[src/rtl/hazard_pkg.sv]
// Shared types and default sizing for the pipeline hazard controller.
// Latency: n/a (declarations only).
// Backpressure: n/a (declarations only).
//
// Contents: haz_cause_e stall-reason encoding, default parameter constants,
// and a small saturating-increment helper used by the stall counter.
package hazard_pkg;

    localparam int NUM_REGS_DEF        = 32;
    localparam int MAX_OUTSTANDING_DEF = 4;
    localparam int CNT_W_DEF           = 32;

    // Encoded in priority order: a lower value wins when several causes apply.
    typedef enum logic [2:0] {
        HAZ_NONE     = 3'd0,
        HAZ_LOAD_USE = 3'd1,
        HAZ_SB_RAW   = 3'd2,
        HAZ_SB_WAW   = 3'd3,
        HAZ_SB_FULL  = 3'd4
    } haz_cause_e;

    // Returns 1 when the increment should be suppressed (counter already all-ones).
    function automatic logic cnt_saturated(input logic [63:0] cnt, input int width);
        logic sat;
        sat = 1'b1;
        for (int i = 0; i < width; i++) begin
            sat = sat & cnt[i];
        end
        return sat;
    endfunction

endpackage

[src/rtl/hazard_control_unit_if.sv]
// Bundle of ID/EX/WB hazard inputs and pipeline-control outputs.
// Latency: n/a (wiring only).
// Backpressure: n/a; stalls are expressed through pc_write / if_id_write / ctrl_sel.
//
// Modports:
//   master - pipeline side: drives decode/execute/writeback status, receives controls
//   slave  - hazard controller: consumes status, drives controls, busy and stall_cnt
interface hazard_control_unit_if #(
    parameter int NUM_REGS = 32,
    parameter int CNT_W    = 32
);
    import hazard_pkg::*;

    localparam int REG_AW = $clog2(NUM_REGS);

    // ID stage
    logic              id_valid;
    logic [REG_AW-1:0] id_rs1;
    logic [REG_AW-1:0] id_rs2;
    logic              id_rs1_used;
    logic              id_rs2_used;
    logic [REG_AW-1:0] id_rd;
    logic              id_long_op;
    // ID_EX register contents
    logic              id_ex_mem_read;
    logic [REG_AW-1:0] id_ex_rd;
    // Variable-latency writeback
    logic              wb_done;
    logic [REG_AW-1:0] wb_rd;
    // Control flow
    logic              ex_redirect;

    // Pipeline controls
    logic              pc_write;
    logic              if_id_write;
    logic              if_id_flush;
    logic              ctrl_sel;
    haz_cause_e        stall_cause;
    logic [NUM_REGS-1:0] busy;
    logic [CNT_W-1:0]  stall_cnt;

    modport master (
        output id_valid, id_rs1, id_rs2, id_rs1_used, id_rs2_used, id_rd, id_long_op,
        output id_ex_mem_read, id_ex_rd, wb_done, wb_rd, ex_redirect,
        input  pc_write, if_id_write, if_id_flush, ctrl_sel, stall_cause, busy, stall_cnt
    );

    modport slave (
        input  id_valid, id_rs1, id_rs2, id_rs1_used, id_rs2_used, id_rd, id_long_op,
        input  id_ex_mem_read, id_ex_rd, wb_done, wb_rd, ex_redirect,
        output pc_write, if_id_write, if_id_flush, ctrl_sel, stall_cause, busy, stall_cnt
    );

endinterface

[src/rtl/hazard_scoreboard.sv]
// Busy-register scoreboard for variable-latency writers, with occupancy count.
// Latency: queries are combinational; set/clear become visible one cycle after the edge.
// Backpressure: none internally; the caller must not set when full or when rd is busy.
//
// Ports: clk, rst_n; set_vld/set_rd mark a register busy; clr_vld/clr_rd retire it;
// q_rs1/q_rs2 (+used) return rsN_hit, q_rd returns rd_busy; full reports occupancy
// after this cycle's clear reaching MAX_OUTSTANDING; busy is the registered vector.
module hazard_scoreboard
    import hazard_pkg::*;
#(
    parameter int NUM_REGS        = NUM_REGS_DEF,
    parameter int MAX_OUTSTANDING = MAX_OUTSTANDING_DEF,
    parameter int REG_AW          = $clog2(NUM_REGS)
) (
    input  logic                clk,
    input  logic                rst_n,
    input  logic                set_vld,
    input  logic [REG_AW-1:0]   set_rd,
    input  logic                clr_vld,
    input  logic [REG_AW-1:0]   clr_rd,
    input  logic [REG_AW-1:0]   q_rs1,
    input  logic                q_rs1_used,
    input  logic [REG_AW-1:0]   q_rs2,
    input  logic                q_rs2_used,
    input  logic [REG_AW-1:0]   q_rd,
    output logic                rs1_hit,
    output logic                rs2_hit,
    output logic                rd_busy,
    output logic                full,
    output logic [NUM_REGS-1:0] busy
);

    localparam int OCC_W = $clog2(NUM_REGS + 1);

    logic [NUM_REGS-1:0] busy_q, busy_d;
    logic [OCC_W-1:0]    occ_q, occ_d;
    logic [OCC_W-1:0]    occ_after_clr;
    logic                clr_eff;
    logic                set_eff;

    // Combinational queries. A retirement in the current cycle already counts
    // as free: the register file is write-first, so a reader sees the new value.
    always_comb begin
        clr_eff       = clr_vld && (clr_rd != '0) && busy_q[clr_rd];
        set_eff       = set_vld && (set_rd != '0);
        occ_after_clr = occ_q - OCC_W'(clr_eff);

        rs1_hit = q_rs1_used && (q_rs1 != '0) && busy_q[q_rs1]
                  && !(clr_vld && (clr_rd == q_rs1));
        rs2_hit = q_rs2_used && (q_rs2 != '0) && busy_q[q_rs2]
                  && !(clr_vld && (clr_rd == q_rs2));
        rd_busy = (q_rd != '0) && busy_q[q_rd]
                  && !(clr_vld && (clr_rd == q_rd));
        full    = (occ_after_clr == OCC_W'(MAX_OUTSTANDING));
    end

    // Next state. A clear on a register that is not busy changes nothing,
    // so the occupancy count cannot underflow on a stray writeback.
    always_comb begin
        busy_d = busy_q;
        occ_d  = occ_after_clr + OCC_W'(set_eff);
        if (clr_eff) begin
            busy_d[clr_rd] = 1'b0;
        end
        if (set_eff) begin
            busy_d[set_rd] = 1'b1;
        end
    end

    always_ff @(posedge clk or negedge rst_n) begin
        if (!rst_n) begin
            busy_q <= '0;
            occ_q  <= '0;
        end else begin
            busy_q <= busy_d;
            occ_q  <= occ_d;
        end
    end

    assign busy = busy_q;

endmodule

[src/rtl/hazard_control_unit.sv]
// Pipeline hazard controller: load-use, scoreboard RAW/WAW/full stalls, redirect flush.
// Latency: all controls combinational from inputs and registered busy; busy/stall_cnt registered.
// Backpressure: a stall holds PC and IF_ID and bubbles ID_EX; ex_redirect overrides any stall.
//
// Ports: clk, rst_n (async, active-low); hif (slave) carries ID/ID_EX/WB status in and
// pc_write, if_id_write, if_id_flush, ctrl_sel, stall_cause, busy, stall_cnt out.
module hazard_control_unit
    import hazard_pkg::*;
#(
    parameter int NUM_REGS        = NUM_REGS_DEF,
    parameter int MAX_OUTSTANDING = MAX_OUTSTANDING_DEF,
    parameter int CNT_W           = CNT_W_DEF
) (
    input  logic                  clk,
    input  logic                  rst_n,
    hazard_control_unit_if.slave  hif
);

    localparam int REG_AW = $clog2(NUM_REGS);

    logic                rs1_hit;
    logic                rs2_hit;
    logic                rd_busy;
    logic                sb_full;
    logic [NUM_REGS-1:0] busy;
    logic                load_use;
    logic                long_wr;
    logic                stall;
    logic                issue;
    logic                set_vld;
    haz_cause_e          cause;
    logic [CNT_W-1:0]    stall_cnt_q, stall_cnt_d;

    hazard_scoreboard #(
        .NUM_REGS        (NUM_REGS),
        .MAX_OUTSTANDING (MAX_OUTSTANDING),
        .REG_AW          (REG_AW)
    ) u_scoreboard (
        .clk        (clk),
        .rst_n      (rst_n),
        .set_vld    (set_vld),
        .set_rd     (hif.id_rd),
        .clr_vld    (hif.wb_done),
        .clr_rd     (hif.wb_rd),
        .q_rs1      (hif.id_rs1),
        .q_rs1_used (hif.id_rs1_used),
        .q_rs2      (hif.id_rs2),
        .q_rs2_used (hif.id_rs2_used),
        .q_rd       (hif.id_rd),
        .rs1_hit    (rs1_hit),
        .rs2_hit    (rs2_hit),
        .rd_busy    (rd_busy),
        .full       (sb_full),
        .busy       (busy)
    );

    // Stall cause, highest priority first. A load into x0 never hazards,
    // and a long op writing x0 is treated as having no destination.
    always_comb begin
        load_use = hif.id_ex_mem_read && (hif.id_ex_rd != '0)
                   && ((hif.id_rs1_used && (hif.id_rs1 == hif.id_ex_rd))
                    || (hif.id_rs2_used && (hif.id_rs2 == hif.id_ex_rd)));
        long_wr  = hif.id_long_op && (hif.id_rd != '0);

        cause = HAZ_NONE;
        if (hif.id_valid) begin
            if (load_use) begin
                cause = HAZ_LOAD_USE;
            end else if (rs1_hit || rs2_hit) begin
                cause = HAZ_SB_RAW;
            end else if (long_wr && rd_busy) begin
                cause = HAZ_SB_WAW;
            end else if (long_wr && sb_full) begin
                cause = HAZ_SB_FULL;
            end
        end
        stall = (cause != HAZ_NONE);
    end

    // Pipeline controls. The redirect kills the ID instruction, so whatever it
    // was waiting on no longer matters: fetch resumes and nothing is issued.
    always_comb begin
        issue   = hif.id_valid && !stall && !hif.ex_redirect;
        set_vld = issue && long_wr;

        hif.pc_write    = 1'b1;
        hif.if_id_write = 1'b1;
        hif.if_id_flush = 1'b0;
        hif.ctrl_sel    = 1'b1;
        hif.stall_cause = HAZ_NONE;

        if (hif.ex_redirect) begin
            hif.if_id_flush = 1'b1;
            hif.ctrl_sel    = 1'b0;
        end else if (stall) begin
            hif.pc_write    = 1'b0;
            hif.if_id_write = 1'b0;
            hif.ctrl_sel    = 1'b0;
            hif.stall_cause = cause;
        end
    end

    // Performance counter: counts effective stall cycles, sticks at all-ones.
    always_comb begin
        stall_cnt_d = stall_cnt_q;
        if (stall && !hif.ex_redirect
            && !cnt_saturated(64'(stall_cnt_q), CNT_W)) begin
            stall_cnt_d = stall_cnt_q + CNT_W'(1);
        end
    end

    always_ff @(posedge clk or negedge rst_n) begin
        if (!rst_n) begin
            stall_cnt_q <= '0;
        end else begin
            stall_cnt_q <= stall_cnt_d;
        end
    end

    assign hif.busy      = busy;
    assign hif.stall_cnt = stall_cnt_q;

endmodule

[src/flat_wrapper.sv]
// flat-port wrapper written by rule: the top's interface ports become plain ports
module hazard_control_unit_flat import hazard_pkg::*;
#(
    parameter int NUM_REGS        = NUM_REGS_DEF,
    parameter int MAX_OUTSTANDING = MAX_OUTSTANDING_DEF,
    parameter int CNT_W           = CNT_W_DEF
)
  (clk, rst_n, hif_id_valid, hif_id_rs1, hif_id_rs2, hif_id_rs1_used, hif_id_rs2_used, hif_id_rd, hif_id_long_op, hif_id_ex_mem_read, hif_id_ex_rd, hif_wb_done, hif_wb_rd, hif_ex_redirect, hif_pc_write, hif_if_id_write, hif_if_id_flush, hif_ctrl_sel, hif_stall_cause, hif_busy, hif_stall_cnt);
  hazard_control_unit_if #(.NUM_REGS(NUM_REGS), .CNT_W(CNT_W)) hif_i ();
  input  logic clk;
  input  logic rst_n;
  input wire logic [$bits(hif_i.id_valid)-1:0] hif_id_valid;
  input wire logic [$bits(hif_i.id_rs1)-1:0] hif_id_rs1;
  input wire logic [$bits(hif_i.id_rs2)-1:0] hif_id_rs2;
  input wire logic [$bits(hif_i.id_rs1_used)-1:0] hif_id_rs1_used;
  input wire logic [$bits(hif_i.id_rs2_used)-1:0] hif_id_rs2_used;
  input wire logic [$bits(hif_i.id_rd)-1:0] hif_id_rd;
  input wire logic [$bits(hif_i.id_long_op)-1:0] hif_id_long_op;
  input wire logic [$bits(hif_i.id_ex_mem_read)-1:0] hif_id_ex_mem_read;
  input wire logic [$bits(hif_i.id_ex_rd)-1:0] hif_id_ex_rd;
  input wire logic [$bits(hif_i.wb_done)-1:0] hif_wb_done;
  input wire logic [$bits(hif_i.wb_rd)-1:0] hif_wb_rd;
  input wire logic [$bits(hif_i.ex_redirect)-1:0] hif_ex_redirect;
  output wire logic [$bits(hif_i.pc_write)-1:0] hif_pc_write;
  output wire logic [$bits(hif_i.if_id_write)-1:0] hif_if_id_write;
  output wire logic [$bits(hif_i.if_id_flush)-1:0] hif_if_id_flush;
  output wire logic [$bits(hif_i.ctrl_sel)-1:0] hif_ctrl_sel;
  output wire logic [$bits(hif_i.stall_cause)-1:0] hif_stall_cause;
  output wire logic [$bits(hif_i.busy)-1:0] hif_busy;
  output wire logic [$bits(hif_i.stall_cnt)-1:0] hif_stall_cnt;
  assign hif_i.id_valid = hif_id_valid;
  assign hif_i.id_rs1 = hif_id_rs1;
  assign hif_i.id_rs2 = hif_id_rs2;
  assign hif_i.id_rs1_used = hif_id_rs1_used;
  assign hif_i.id_rs2_used = hif_id_rs2_used;
  assign hif_i.id_rd = hif_id_rd;
  assign hif_i.id_long_op = hif_id_long_op;
  assign hif_i.id_ex_mem_read = hif_id_ex_mem_read;
  assign hif_i.id_ex_rd = hif_id_ex_rd;
  assign hif_i.wb_done = hif_wb_done;
  assign hif_i.wb_rd = hif_wb_rd;
  assign hif_i.ex_redirect = hif_ex_redirect;
  assign hif_pc_write = hif_i.pc_write;
  assign hif_if_id_write = hif_i.if_id_write;
  assign hif_if_id_flush = hif_i.if_id_flush;
  assign hif_ctrl_sel = hif_i.ctrl_sel;
  assign hif_stall_cause = hif_i.stall_cause;
  assign hif_busy = hif_i.busy;
  assign hif_stall_cnt = hif_i.stall_cnt;
  hazard_control_unit #(.NUM_REGS(NUM_REGS), .MAX_OUTSTANDING(MAX_OUTSTANDING), .CNT_W(CNT_W)) u_core (.clk(clk), .rst_n(rst_n), .hif(hif_i));
endmodule
[config.mk]
export PLATFORM = ihp-sg13g2
export DESIGN_NAME = hazard_control_unit_flat
export DESIGN_NICKNAME = d
export VERILOG_FILES = /design/src/rtl/hazard_pkg.sv /design/src/rtl/hazard_control_unit_if.sv /design/src/rtl/hazard_scoreboard.sv /design/src/rtl/hazard_control_unit.sv /design/src/flat_wrapper.sv
export SDC_FILE = /design/constraint.sdc
export NUM_CORES = 1
export LEC_CHECK = 0
export BUFFER_PORTS_ARGS = -buffer_cell sg13g2_buf_2
export CAP_MARGIN = 20
export CORE_MARGIN = 17
export CORE_UTILIZATION = 52
export DETAILED_ROUTE_END_ITERATION = 10
export GPL_ROUTABILITY_DRIVEN = 0
export HOLD_SLACK_MARGIN = 0.05
export PLACE_DENSITY = 0.77
export SYNTH_ARGS = -nofsm -noshare
export SYNTH_HDL_FRONTEND = slang
export SYNTH_SLANG_ARGS = --single-unit
[constraint.sdc]
create_clock -name clk -period 1.7 [get_ports clk]
set_input_delay 0 -clock clk [delete_from_list [all_inputs] [get_ports clk]]
set_output_delay 0 -clock clk [all_outputs]
set_load 0.05 [all_outputs]
== Word level (Yosys, flattened, before mapping) ==
Index checks and enable logic that the tools add are counted.
Word-level totals
  input port bits: 34
  word-level logic and storage cells: 119
  output and inout bits: 71
  register bits after elaboration: 70
Operators by class
  order comparisons: 6
  bitwise operators: 34
  muxes and demuxes: 25
  reduce and logical (&&, ||, !) cells: 42
  add/subtract/negate cells: 3
  eq/ne operators: 6
Operator list (count)
  32-bit 2-to-1 mux: 2
  32-bit by 1-bit adder with 32-bit output, second input constant: 1
  32-bit AND: 1
  32-bit NOT: 1
  32-bit bitwise OR: 1
  1-bit AND: 31
  1-bit logical AND: 28
  5-bit equality test: 5
  5-bit nonzero test: 5
  5-bit by 6-bit < comparator with 1-bit output, second input constant: 4
  3-bit 2-to-1 mux: 7
  1-bit binary-select mux with 5-bit select: 4
  1-bit demux with 5-bit select: 2
  5-bit by 1-bit >= comparator with 1-bit output, second input constant: 2
  1-bit 2-to-1 mux: 10
  6-bit by 1-bit adder with 6-bit output: 1
  6-bit by 3-bit equality test with 1-bit output, second input constant: 1
  1-bit zero test: 6
  6-bit by 1-bit subtractor with 6-bit output: 1
  3-bit nonzero test: 1
  1-bit logical OR: 2

== Logic depth before layout (Yosys ltp) ==
  word-level depth: 33
  gate-level depth with buffers: 13
  depth with buffers taken out: 9

== By module ==
From an unflattened synthesis, not the netlist that was laid out.
Second synthesis, totals
  cell total of the unflattened synthesis: 564
  area total of the unflattened synthesis: 9376.7 um^2
By module, submodules not included
  hazard_scoreboard: times used 1, cells each 361, area each 5943.9 um^2, seq. area each 1812.6 um^2
  hazard_control_unit: times used 1, cells each 203, area each 3432.8 um^2, seq. area each 1567.6 um^2

== Least setup slack after synthesis ==
Ideal clock, no wire load.
  kind: register -> register
  start: register u_core.u_scoreboard.busy_q[28] (netlist: u_core.u_scoreboard.busy[28])
  end: register u_core.stall_cnt_q[14] (netlist: u_core.hif.stall_cnt[14])
  setup time: 0.130 ns
  slack: -0.112 ns
  buffers on the path: 2
  data required time: 1.570 ns
  arrival: 1.682 ns
  clock period less this slack: 1.812 ns
  stages on the path, launching flop included: 12
  cell sequence: dfrbpq_1 > mux2_1 > nand4_1 > nand4_1 > a21oi_1 > a221oi_1 > and4_1 > a22oi_1 > buf_4 > buf_16 > nor4_2 > xor2_1
Between the ends
  cells in the longest elaborated chain, start to end: 14
  elaborated cells on any way between the ends: 28
  those cells by class: 1 x add/sub; 1 x eq/ne; 13 x mux; 13 x reduce/logical
Ends and longest elaborated chain
  start: declaration: line hazard_scoreboard.sv:35  | logic [NUM_REGS-1:0] busy_q, busy_d;
  start signal: assignment: line hazard_scoreboard.sv:75  | busy_q <= busy_d;
  1-bit binary-select mux with 5-bit select: line hazard_scoreboard.sv:44  | clr_eff = clr_vld && (clr_rd != '0) && busy_q[clr_rd];
  1-bit 2-to-1 mux (implied by the code): line hazard_scoreboard.sv:44
  1-bit logical AND: line hazard_scoreboard.sv:44
  6-bit by 1-bit subtractor with 6-bit output: line hazard_scoreboard.sv:46  | occ_after_clr = occ_q - OCC_W'(clr_eff);
  6-bit by 3-bit equality test with 1-bit output: line hazard_scoreboard.sv:54  | full = (occ_after_clr == OCC_W'(MAX_OUTSTANDING));
  1-bit logical AND: line hazard_control_unit.sv:73  | end else if (long_wr && sb_full) begin
  3-bit 2-to-1 mux: line hazard_control_unit.sv:73
  3-bit 2-to-1 mux: line hazard_control_unit.sv:71  | end else if (long_wr && rd_busy) begin
  3-bit 2-to-1 mux (*): line hazard_control_unit.sv:69  | end else if (rs1_hit || rs2_hit) begin
  3-bit 2-to-1 mux (*): line hazard_control_unit.sv:67  | if (load_use) begin
  3-bit 2-to-1 mux (*): line hazard_control_unit.sv:66  | if (hif.id_valid) begin
  3-bit nonzero test (*): line hazard_control_unit.sv:77  | stall = (cause != HAZ_NONE);
  1-bit logical AND (*): line hazard_control_unit.sv:106  | if (stall && !hif.ex_redirect
  1-bit logical AND (*): line hazard_control_unit.sv:107  | && !cnt_saturated(64'(stall_cnt_q), CNT_W)) begin
  end signal: assignment: line hazard_control_unit.sv:116  | stall_cnt_q <= stall_cnt_d;
  end: declaration: line hazard_control_unit.sv:32  | logic [CNT_W-1:0] stall_cnt_q, stall_cnt_d;
Every way passes the cells marked *; elsewhere a longest branch is shown, timed or not. The select of a mux whose other input is x is not followed.
A chain may end at the register's enable or synchronous reset.

== Worst setup path in the final report ==
  start: register u_core.u_scoreboard.busy_q[1] (netlist: u_core.u_scoreboard.busy[1])
  end: register u_core.stall_cnt_q[30] (netlist: u_core.hif.stall_cnt[30])
Same word-level chain as after synthesis.

==> run summary <==
nets@finish: 835
first-pass iteration count of the detailed router: 4
Cells after DPL: 753
Mapped Cells: 545
Critical Path RT: 1.91 ns
Area Overhead vs Synth: 31.7%
vias per cell: 6.58
Worst Reg-to-Reg Cells: 13
Setup violations, final: 73
I/O pin cnt: 105
Fillers: 757
hold endpoint: u_core.u_scoreboard.busy[31]$_DFF_PN0_
Ys Warns: 1
count of final hold-check violations: 0
vias in the first global route: 5223
Chip Width: 167 um
Core Footprint: 17100 um2
Clock Tree Buf Depth: 2
status: complete, but fails checks
RR Endpoint: u_core.hif.stall_cnt[30]$_DFFE_PN0P_
Yosys reg bits: 69
TritonCTS clock tree: built
DIE HEIGHT: 167 um
Synth Flop Type: dfrbpq_1
H-tree depth: 4
Reg power frac: 0.513
post-synthesis sequential area ratio: 0.366
count leader, synth: o21ai_1
Worst Skew: 0.00684 ns
WL Metal3: 9970 um
Hold Crit Class: in -> reg
share of layout cells above drive strength 1: 0.290
GRT overflow: 0
tapcell count: 0
synthesized area per cell: 17.0 um2
Worst-path clk slew: 0.04 ns
dpl hpwl: 18000 um
Reg2Reg Setup Slack: -0.19 ns
max_cap viols: 0
failing checks: fanout limit, setup timing
worst relative slew slack: 0.800
Net Count, Synth: 579
critical setup path kind: reg -> reg
fin. max-slew vios: 0
gr usage total: 0.113
Clk Latency, worst-skew pair: 0.33 ns
startpoint types: flip-flop
sw frac: 0.274
WL/cell: 29.3 um
Hold Crit Depth: 4
CP max FO: 7
RSZ-0062 raised after global routing: true
Iteration-0 DRC Markers: 407
CTS Buf Count: 17
Final period util: 1.11
Switching Power: 1.45 mW
Root Buffer: buf_4
Final Instance Count excl. Fillers: 813
final WL: 23800 um
DRC errors left: 0
synth unique cells: 37
pin count of the biggest net entering global routing: 17
FMAX: 530 MHz
Post-synth top cells: o21ai_1, dfrbpq_1, xnor2_1
CTS Sinks: 69
Vias: 5353
synthesized area: 9240 um2
Std-Cell Rows: 34
wl on Metal2: 12200 um
Comb power frac: 0.254
PnR worst setup slack: -0.188 ns
Placed Instance Area: 11000 um2
leakage power: 409 nW
max-fanout violation count: 1
min cycle time layout: 1.89 ns
Slew @ Worst Pin: 0.502 ns
initial antenna violation count: 0
global-route wire length before repair: 36400 um
Worst VDD drop: 0.00376 V
Worst Path Arrival: 2.10 ns
Initial Util: 0.541
leading area contributor after synthesis: dfrbpq_1
post-synth top area share: 0.366
die area: 28000 um2
IO buf count: 103
Hold WS: 0.0780 ns
worst r2r src: u_core.u_scoreboard.busy[1]$_DFF_PN0_
Crit. End Element: flip-flop
P_int: 3.83 mW
ANT cells: 0
Hold Startpoint: hif_wb_rd[4]
clock share of power: 0.234
post-route ant nets: 0
Metal4 WL post-DR: 1630 um
PwrDens: 434 nW/um2
Design Area, Final: 12200 um2
ranking of synthesized cells by area: dfrbpq_1, mux4_1, o21ai_1
-- registers in the layout (all words and copies together) (netlist names) --
signal and count:
u_core.hif.stall_cnt 32, u_core.u_scoreboard.busy 31, u_core.u_scoreboard.occ_q 6
-- final cells by class --
type	instances	area, um2	share of cell area
clock inverter	11	59.9	0.00492
timing repair buffer	285	2910	0.239
sequential	69	3440	0.283
multi-input combinational	396	5170	0.425
tie	1	7.26	0.000596
inverter	31	171	0.0140
clock buffer	20	414	0.0340
-- placed cells by master, fill, tap and decap left out, drive strengths merged --
cell type,netlist,routed
a21o,1,1
a21oi,8,8
a221oi,3,3
a22oi,4,4
and2,8,8
and3,4,4
and4,3,3
buf,48,303
dfrbpq,69,69
dlygate4sd3,0,2
inv,31,42
mux2,27,27
mux4,22,22
nand2,26,26
nand2b,16,16
nand3,27,27
nand3b,12,12
nand4,19,19
nor2,25,25
nor2b,10,10
nor3,22,22
nor4,13,13
o21ai,72,72
or2,3,3
or3,5,5
or4,5,5
tielo,1,1
xnor2,31,31
xor2,30,30
-- cells by family (layout without fill, tap and decap cells) --
logic type | Yosys count | in the layout | synth area share
buffers and inverters | 79 | 347 | 0.0925
multiplexers | 49 | 49 | 0.144
AO/OA/AOI/OAI | 88 | 88 | 0.0899
XOR/XNOR | 61 | 61 | 0.0958
AND/OR/NAND/NOR | 198 | 198 | 0.211
other | 1 | 1 | 0.000786
flip-flops | 69 | 69 | 0.366
-- metal layers --
metal | GRT usage | vias up | part of all wire
Metal1 | - | 2530 | -
Metal4 | 0.00616 | 0 | 0.068
Metal2 | 0.295 | 2527 | 0.51
Metal3 | 0.166 | 296 | 0.42
Metal5 | 0 | - | 0
-- power by group through the flow --
stage,clock network [mW],registers (mW),logic (mW)
final,1.23,2.71,1.34
after global routing,1.32,2.73,1.42
after CTS,1.24,2.70,1.30
after detailed placement,0,2.73,1.25
after global placement,0,2.71,1.22
after floorplan,0,2.95,0.556
-- worst max-delay path by stage --
stage	start	endpoint	cells after the start
after CTS	u_core.u_scoreboard.busy[18]$_DFF_PN0_	u_core.hif.stall_cnt[5]$_DFFE_PN0P_	11
after floorplan	u_core.u_scoreboard.busy[25]$_DFF_PN0_	u_core.hif.stall_cnt[14]$_DFFE_PN0P_	11
after global routing	u_core.u_scoreboard.busy[1]$_DFF_PN0_	u_core.hif.stall_cnt[30]$_DFFE_PN0P_	13
after detailed placement	hif_id_rd[1]	u_core.hif.stall_cnt[5]$_DFFE_PN0P_	13
final	u_core.u_scoreboard.busy[1]$_DFF_PN0_	u_core.hif.stall_cnt[30]$_DFFE_PN0P_	13
after global placement	hif_id_rd[1]	u_core.hif.stall_cnt[7]$_DFFE_PN0P_	13
-- stage by stage --
| stage | TNS (ns) | total power, mW | setup slack (ns) | utilization |
|---|---|---|---|---|
| 2_1_floorplan | 0 | 3.50 | 0.0000556 | - |
| 3_3_place_gp | -4.64 | 3.92 | -0.129 | 0.646 |
| 3_5_place_dp | -6.11 | 3.97 | -0.157 | 0.646 |
| 4_1_cts | -5.28 | 5.24 | -0.131 | 0.698 |
| 5_1_grt | -15.43 | 5.47 | -0.280 | 0.712 |
| 6_report | -8.39 | 5.29 | -0.188 | 0.712 |
-- worst max-delay path, cell delays in order, from the launching register on --
cell and delay [ns]:
dfrbpq_2 0.23, mux2_1 0.13, a22oi_1 0.10, o21ai_1 0.15, a21oi_2 0.07, a221oi_1 0.19
buf_1 0.11, and4_1 0.15, a22oi_1 0.10, buf_8 0.13, buf_2 0.08, buf_8 0.08
nor3_2 0.07, mux2_1 0.18
-- repair_timing --
item,4_1_cts,5_1_grt
setup endpoints to repair,68,75
setup buffers,11,17
pin swaps,33,31
gates resized for setup,39,18
endpoints found under the hold margin,6,0
hold buffers,2,0
No activity file was read; power rests on OpenSTA's default activity.
